<file path="src/rtl/seven_segment_scan_controller.sv">
// Multiplexed 4-digit hex scanner for a common-anode seven-segment display.
// Values are double-buffered and swapped in only at frame boundaries to avoid tearing.
module seven_segment_scan_controller #(
    parameter int unsigned DIV_COUNT   = 50000,
    parameter int unsigned DIV_WIDTH   = 16,
    parameter int unsigned DEAD_CYCLES = 2
) (
    input  logic        clk_i,
    input  logic        rst_ni,
    input  logic        enable_i,
    input  logic        load_i,
    input  logic [15:0] value_i,
    input  logic        lz_blank_i,
    output logic [3:0]  nibble_o,
    output logic [3:0]  digit_sel_o,
    output logic        blank_o,
    output logic        frame_done_o
);

    logic [DIV_WIDTH-1:0] div_cnt_q, div_cnt_d;
    logic [DIV_WIDTH-1:0] dead_cnt_q, dead_cnt_d;
    logic [1:0]           digit_idx_q, digit_idx_d;
    logic [15:0]          pending_q, pending_d;
    logic                 pending_valid_q, pending_valid_d;
    logic [15:0]          active_q, active_d;
    logic [3:0]           nibble_q, nibble_d;
    logic [3:0]           digit_sel_q, digit_sel_d;
    logic                 blank_q, blank_d;
    logic                 frame_done_q, frame_done_d;

    logic tick;
    logic frame_end;
    logic lead_zero;
    logic lit;

    assign tick      = enable_i && (div_cnt_q == DIV_WIDTH'(DIV_COUNT - 1));
    assign frame_end = tick && (digit_idx_q == 2'd3);

    // Digit 0 is never suppressed so an all-zero value still shows "0".
    always_comb begin
        lead_zero = 1'b0;
        unique case (digit_idx_q)
            2'd0: lead_zero = 1'b0;
            2'd1: lead_zero = (active_q[15:4] == 12'h000);
            2'd2: lead_zero = (active_q[15:8] == 8'h00);
            2'd3: lead_zero = (active_q[15:12] == 4'h0);
            default: lead_zero = 1'b0;
        endcase
    end

    always_comb begin
        div_cnt_d   = div_cnt_q;
        dead_cnt_d  = dead_cnt_q;
        digit_idx_d = digit_idx_q;
        if (enable_i) begin
            if (tick) begin
                div_cnt_d   = '0;
                digit_idx_d = digit_idx_q + 2'd1;
                dead_cnt_d  = DIV_WIDTH'(DEAD_CYCLES);
            end else begin
                div_cnt_d = div_cnt_q + 1'b1;
                if (dead_cnt_q != '0) begin
                    dead_cnt_d = dead_cnt_q - 1'b1;
                end
            end
        end
    end

    // A load landing on the frame boundary bypasses the pending buffer.
    always_comb begin
        pending_d       = pending_q;
        pending_valid_d = pending_valid_q;
        active_d        = active_q;
        if (frame_end) begin
            if (load_i) begin
                active_d = value_i;
            end else if (pending_valid_q) begin
                active_d = pending_q;
            end
            pending_valid_d = 1'b0;
        end else if (load_i) begin
            pending_d       = value_i;
            pending_valid_d = 1'b1;
        end
    end

    always_comb begin
        lit          = enable_i && (dead_cnt_q == '0) && !(lz_blank_i && lead_zero);
        nibble_d     = active_q[{digit_idx_q, 2'b00} +: 4];
        digit_sel_d  = lit ? ~(4'b0001 << digit_idx_q) : 4'b1111;
        blank_d      = !lit;
        frame_done_d = frame_end;
    end

    always_ff @(posedge clk_i or negedge rst_ni) begin
        if (!rst_ni) begin
            div_cnt_q       <= '0;
            dead_cnt_q      <= '0;
            digit_idx_q     <= 2'd0;
            pending_q       <= 16'h0000;
            pending_valid_q <= 1'b0;
            active_q        <= 16'h0000;
            nibble_q        <= 4'h0;
            digit_sel_q     <= 4'b1111;
            blank_q         <= 1'b1;
            frame_done_q    <= 1'b0;
        end else begin
            div_cnt_q       <= div_cnt_d;
            dead_cnt_q      <= dead_cnt_d;
            digit_idx_q     <= digit_idx_d;
            pending_q       <= pending_d;
            pending_valid_q <= pending_valid_d;
            active_q        <= active_d;
            nibble_q        <= nibble_d;
            digit_sel_q     <= digit_sel_d;
            blank_q         <= blank_d;
            frame_done_q    <= frame_done_d;
        end
    end

    assign nibble_o     = nibble_q;
    assign digit_sel_o  = digit_sel_q;
    assign blank_o      = blank_q;
    assign frame_done_o = frame_done_q;

endmodule

</file>
<file path="config.mk">
export PLATFORM = asap7
export DESIGN_NAME = seven_segment_scan_controller
export DESIGN_NICKNAME = d
export VERILOG_FILES = /design/src/rtl/seven_segment_scan_controller.sv
export SDC_FILE = /design/constraint.sdc
export NUM_CORES = 1
export LEC_CHECK = 0
export BUFFER_PORTS_ARGS = -buffer_cell BUFx2_ASAP7_75t_R
export CAP_MARGIN = 10
export CORE_MARGIN = 3
export CORE_UTILIZATION = 40
export CORNER = TC
export DETAILED_ROUTE_END_ITERATION = 10
export SLEW_MARGIN = 20
export SYNTH_ARGS = -nofsm -noshare
export SYNTH_HDL_FRONTEND = slang
export SYNTH_SLANG_ARGS = --single-unit
</file>
<file path="constraint.sdc">
# times in ps, capacitances in fF
create_clock -name clk_i -period 360 [get_ports clk_i]
set_clock_uncertainty 5 [all_clocks]
set_input_delay 36 -clock clk_i [delete_from_list [all_inputs] [get_ports clk_i]]
set_output_delay 36 -clock clk_i [all_outputs]
set_load 0.5 [all_outputs]
</file>
==> results.md, run 1 <==
* Main synth FF type: DFFASRHQNx1
* Max Slew Vio Count at 0
* Vias in the first global route at 3586
* Final GP Congestion at about 0.53
* Initial Util at roughly 41%
* CP Max Fanout at 17
* TritonCTS clock tree: done
* Yosys reg bits at 77
* Final hold violations at 0
* Layout cell share with drive strength beyond 1 at 29.9%
* Post-detail-place hpwl at 795 um
* Finished Core Util at 48.2%
* Initial drt markers at 93
* Syn Area/Cell at roughly 0.16 um2
* Pleak at 46.4 nW
* Clk sinks at 77
* Root Buffer: BUFx4
* Full die area at 330 um2
* Final net count at 525
* GRT Overall Usage at 4.17%
* Slew margin rel. at 49.4%
* First-pass GRT wire length at around 1.8 mm
* Critical path type: reg -> reg
* WL per Instance at approximately 1.9 um
* Seq/Total Area, Yosys at 49.2%
* Crit start category: register
* Final critical-path share of the clock period at 91.0%
* Reg-to-Reg End: pending_q[2]
* Max-cap violations at 0
* Dpl cells at 559
* WL M3 at 492 um
* Max Root-Sink Buffers at 2
* Grt ovf at 0
* # DRC at 0
* Fin Setup TNS at 0 ps
* Pre-Repair DR Iteration Count at 4
* Via density at roughly 6.6
* I/O pins at 31
* Fin cells at 597
* Share of flip-flops with an asynchronous set or reset at 100%
* Fin crit period at about 330 ps
* Num CTS Buffers at 9
* Layout area overhead at 17.3%
* Most area-consuming cells after synthesis: DFFASRHQNx1 49%, OAI22x1 7.1%, OA21x2 4.3%
* HP Class: in -> async
* WL final at 1.12 mm
* N_diodes at 0
* Wl on M2 at 481 um
* Antenna viol nets, final at 0
* Yosys warns at 1
* CP required at 403 ps
* Routed wl M4 at 99 um
* Vias at approximately 4000
* Worst Max-Slew Pin Slew at 162 ps
* Worst-path clk slew at between 20 and 25 ps
* Pin count of the biggest net entering global routing at 78
* IO Port Bufs at 30
* Synthesized area at 59.3 um2
* Reg-to-reg startpoint: div_cnt_q[0]
* Maximum VDD drop at 2220 uV
* Pwr per Cell Area at between 9000 and 10000 nW/um2
* Area leader, netlist: DFFASRHQNx1
* Die height at 18.2 um
* Top sig layer: M5
* Core area at between 100 and 150 um2
* Row count at 44
* Status: finished, final reports clean
* Worst EP arrival at about 370 ps
* Reg-to-reg slack, setup at 32 ps
* Post-Synthesis Cells at 374
* Die W at 18.2 um
* Worst-Skew Late Latency at 64 ps
* Crit path capture type: register
* Yosys cell types at 37
* Max Clk Rate at 3.05 GHz
* R2R depth at 6
* Final setup fails at 0
* Htree depth at 3
* Post-synth top area share at between 40% and 50%
* RSZ-0062 raised after global routing: false
[state kept, by name, summed over array words and instances (netlist names)]
| name | flops |
|---|---|
| pending_q | 16 |
| active_q | 16 |
| digit_idx_q | 2 |
| dead_cnt_q | 16 |
| blank_o | 1 |
| div_cnt_q | 16 |
| digit_sel_o | 4 |
| nibble_o | 4 |
| pending_valid_q | 1 |
| frame_done_o | 1 |
[metrics by stage]
stage	area (um2)	worst slack, ps	hold WS [ps]	power [mW]
after floorplan	62.6	30.9	4.33	0.447
after global placement	66.3	38.8	50.9	0.468
after detailed placement	66.3	36.7	51.6	0.472
after CTS	69.1	33.2	1.47	0.630
after global routing	69.5	26.6	0.226	0.651
final	69.5	32.4	4.00	0.627
[logic make-up (layout without fill, tap and decap cells)]
kind of cell / after synthesis / after routing / synth area share, %
simple gates: 119 / 119 / 19.4
compound gates: 104 / 104 / 20.9
flops: 77 / 77 / 49.2
buf+inv: 58 / 117 / 6.39
xor+xnor: 15 / 15 / 4.06
other cells: 1 / 77 / 0.0738
[worst max-delay path: stages (launching register included)]
cell and delay, ps:
DFFASRHQNx1 79, OR4x1 50, OR2x4 38, OR5x1 54
BUFx3 44, AOI21x1 19, AO21x1 18
[per-layer routing]
metal  track usage (%)  vias up
M7                   0        -
M6                   0        0
M5                1.97        0
M4                1.49       23
M3                7.13      171
M2                9.95     2246
M1                   -     1493
[area by class of cell]
class | count | area [um2]
fill | 728 | 74.8
sequential | 77 | 29.2
multi-input combinational | 238 | 26.3
timing repair buffer | 62 | 4.72
tie | 77 | 3.37
tap | 88 | 2.57
inverter | 39 | 1.81
clock buffer | 11 | 1.20
clock inverter | 5 | 0.408
[where the power goes]
| part | internal [mW] | total [mW] | leakage (nW) | switching [mW] |
|---|---|---|---|---|
| Combinational | 0.0901 | 0.161 | 30.5 | 0.0710 |
| Sequential | 0.262 | 0.308 | 14.0 | 0.0465 |
| Clock | 0.0657 | 0.158 | 1.91 | 0.0919 |
[synthesized netlist by cell type (all sizes together) (7+ instances only)]
library cell and count:
OA21 25, DFFASRHQN 77, AOI21 7, AND3 16, BUF 19, OR3 15, OAI22 29, AO21 19
INV 39, OAI21 12, OR2 12, NAND2 29, AND2 10, AND4 10, OR4 8, XNOR2 12
[worst max-delay path by stage]
stage | from | to | slack [ps] | cells after the start
after floorplan | div_cnt_q[0] | pending_q[10] | 31 | 7
after global placement | div_cnt_q[0] | pending_q[2] | 39 | 6
after detailed placement | div_cnt_q[0] | pending_q[2] | 37 | 6
after CTS | div_cnt_q[0] | pending_q[2] | 33 | 6
after global routing | div_cnt_q[0] | pending_q[2] | 27 | 6
final | div_cnt_q[0] | pending_q[2] | 32 | 6
[layout by cell type, fill, tap and decap left out, types with 10 or more instances in the layout]
master and count:
OA21x2 25, NAND2x1 29, OR3x1 15, XNOR2x2 12, DFFASRHQNx1 77, OAI22x1 29, BUFx2 53, AO21x1 19
AND4x1 10, AND3x1 16, OAI21x1 12, TIEHIx1 77, INVx1 38
[timing repair]
action                    4_1_cts  5_1_grt
setup buffers                   0        0
resized for setup               0        0
hold buffers                   16        6
hold endpoints to repair       62        6
No activity file was read; power rests on OpenSTA's default activity.
==> run 2, diff against run 1 <==
--- a/config.mk
+++ b/config.mk
@@ -8,9 +8,11 @@
 export BUFFER_PORTS_ARGS = -buffer_cell BUFx2_ASAP7_75t_R
 export CAP_MARGIN = 10
 export CORE_MARGIN = 3
-export CORE_UTILIZATION = 40
+export CORE_UTILIZATION = 61
 export CORNER = TC
 export DETAILED_ROUTE_END_ITERATION = 10
+export GPL_TIMING_DRIVEN = 0
+export PLACE_DENSITY = 0.82
 export SLEW_MARGIN = 20
 export SYNTH_ARGS = -nofsm -noshare
 export SYNTH_HDL_FRONTEND = slang
==> run 2 against run 1 <==
  * Register-to-register slack worse by 23 ps
  * Via count increased by 5.8%
  * Non-clock buffer count rose by 31
  * Largest cell class unchanged
  * Utilization is 29 points higher
  * Clock-buffer cell count increased by 2
==> results.md, run 2 (synthesized netlist as in run 1, its figures left out) <==
* Crit path capture type: register
* # DRC at 0 (unchanged)
* Worst hold slack at 4.30 ps (+0.291 ps)
* Worst EP arrival at 405 ps (+34 ps)
* Num CTS Buffers at 9 (unchanged)
* WL per Instance at 1.86 um (-1.1%)
* Design Power at 0.622 mW (-0.83%)
* Max incr delay on CP at 81 ps (+2 ps)
* Max Slew Vio Count at 0 (unchanged)
* Multi-input gate area at 26.3 um2 (unchanged)
* Antenna viol nets, final at 0 (unchanged)
* Max Clk Rate at 2.85 GHz (-6.6%)
* Critical path type: reg -> reg
* Fin crit period at 351 ps (+23.2 ps)
* Post-placement cell area at 67.4 um2 (+1.6%)
* Row count at 35 (-20%)
* Layout area overhead at 21.4%
* Filler instances at 457 (-37%)
* CP dominant cell by count: BUFx6f
* Slew margin rel. at 74.5% (+25 points)
* Pwr per Cell Area at 8630 nW/um2 (-4.2%)
* Worst-path clk slew at 38 ps (+14 ps)
* Final hold violations at 0 (unchanged)
* Crit start category: register
* Final critical-path share of the clock period at 97.4% (+6.4 points)
* N_diodes at 0 (unchanged)
* Initial Util at 63.8% (+23 points)
* Vias at 4163 (+5.8%)
* Dpl ws at 12.0 ps (-24.7 ps)
* First-pass GRT wire length at 1.86 mm (+4.1%)
* Clk sinks at 77 (unchanged)
* Maximum VDD drop at 4410 uV (+98%)
* Final setup fails at 0 (unchanged)
* Max-cap violations at 0 (unchanged)
* Post-detail-place hpwl at 811 um (+2.1%)
* Setup ws final at 9.22 ps (-23.2 ps)
* Final net count at 556 (+5.9%)
* GRT Overall Usage at 5.61% (+1.4 points)
* Max Root-Sink Buffers at 2 (unchanged)
* Grt ovf at 0 (unchanged)
* CP Max Fanout at 10 (-7)
* Pleak at 50.8 nW (+9.6%)
* Pin count of the biggest net entering global routing at 34 (-56%)
* I/O pins at 31 (unchanged)
* CP required at 414 ps (+11 ps)
* WL final at 1.13 mm (+1.1%)
* Die height at 15.9 um (-13%)
* Worst hold path cell count at 3
* FF+latch area at 29.2 um2 (unchanged)
* Layout cell share with drive strength beyond 1 at 33.9% (+4.0 points)
* Pre-Repair DR Iteration Count at 3 (-1)
* Worst Max-Slew Pin Slew at 81.6 ps (-80.4 ps)
* Vias in the first global route at 3805 (+6.1%)
* Slowest cell on the critical path: DFFASRHQNx1
* Core area at 92.9 um2 (-36%)
* Commonest non-fill, non-tap cell in the layout: BUFx2
* Htree depth at 3 (unchanged)
* HP Class: in -> reg
* Full die area at 252 um2 (-24%)
* Via density at 6.82 (+3.6%)
* Initial drt markers at 95 (+2.2%)
* Root Buffer: BUFx2
* Status: finished, final reports clean
* Die W at 15.9 um (-13%)
* Fin Setup TNS at 0 ps (unchanged)
* Worst-Skew Late Latency at 66 ps (about the same)
* Cell Chain, Critical Path: OR4x1 -> OR2x4 -> OR5x1 -> BUFx6f -> AOI21x1 -> BUFx6f -> OAI22x1
* TritonCTS clock tree: done
* R2R depth at 7 (+1)
* Most frequent cells in the layout: 90 x BUFx2, 77 x DFFASRHQNx1, 77 x TIEHIx1, 38 x INVx1
* IO Port Bufs at 28 (-6.7%)
* Post-route cell area at 72.0 um2 (+3.6%)
* Final GP Congestion at 0.557 (+5.8%)
==> run 2: stage by stage <==
step	util, %	instances
floorplan	-	450
global placement	71.8	548
detailed placement	72.5	550
CTS	77.3	608
global route	77.5	610
finish	77.5	610
==> run 2: where the power goes <==
part           internal [mW]  switching (mW)  total, mW  leakage (nW)
combinational          0.101          0.0755      0.177          35.3
clock                 0.0525          0.0865      0.139          1.48
sequential             0.260          0.0455      0.306          14.0
==> run 2: worst max-delay path: cells and delay by family, from the launching register on <==
kind | cells | cell delay, ps
AOI/OAI and AO/OA | 2 | 54
buffers and inverters | 2 | 63
DFF | 1 | 81
and+or+nand+nor | 3 | 134
==> run 2: final timing paths <==
kind,from,to,slack [ps]
worst max register to register,div_cnt_q[0],active_q[9],9
worst min-delay path,load_i,pending_valid_q,4
min in group asynchronous,rst_ni,active_q[13],5
worst min register to register,pending_q[7],pending_q[7],50
worst max-delay path,div_cnt_q[0],active_q[9],9
max in group asynchronous,rst_ni,div_cnt_q[11],295
==> run 2: layout make-up <==
class / instances / area share (%)
buffer: 19 / 2.79
clock buffer: 13 / 1.60
clock inverter: 3 / 0.324
inverter: 39 / 2.51
multi-input combinational: 238 / 36.5
sequential: 77 / 40.5
tap: 70 / 2.83
tie: 77 / 4.68
timing repair buffer: 74 / 8.24
==> run 2: metal layers <==
layer | share of wire [%] | vias to the layer above | GRT usage, % | routed length [um]
M7 | 0 | - | 0 | 0
M6 | 0 | 0 | 0 | 0
M5 | 3.5 | 0 | 1.97 | 40
M4 | 12 | 24 | 1.96 | 135
M3 | 48 | 261 | 11.0 | 546
M2 | 36 | 2323 | 12.4 | 412
M1 | - | 1555 | - | -
==> run 2: what timing repair did <==
action	CTS	global route
endpoints found under the hold margin	34	0
hold buffers	42	0
setup endpoints to repair	0	20
resized for setup	0	1
setup buffers	0	2
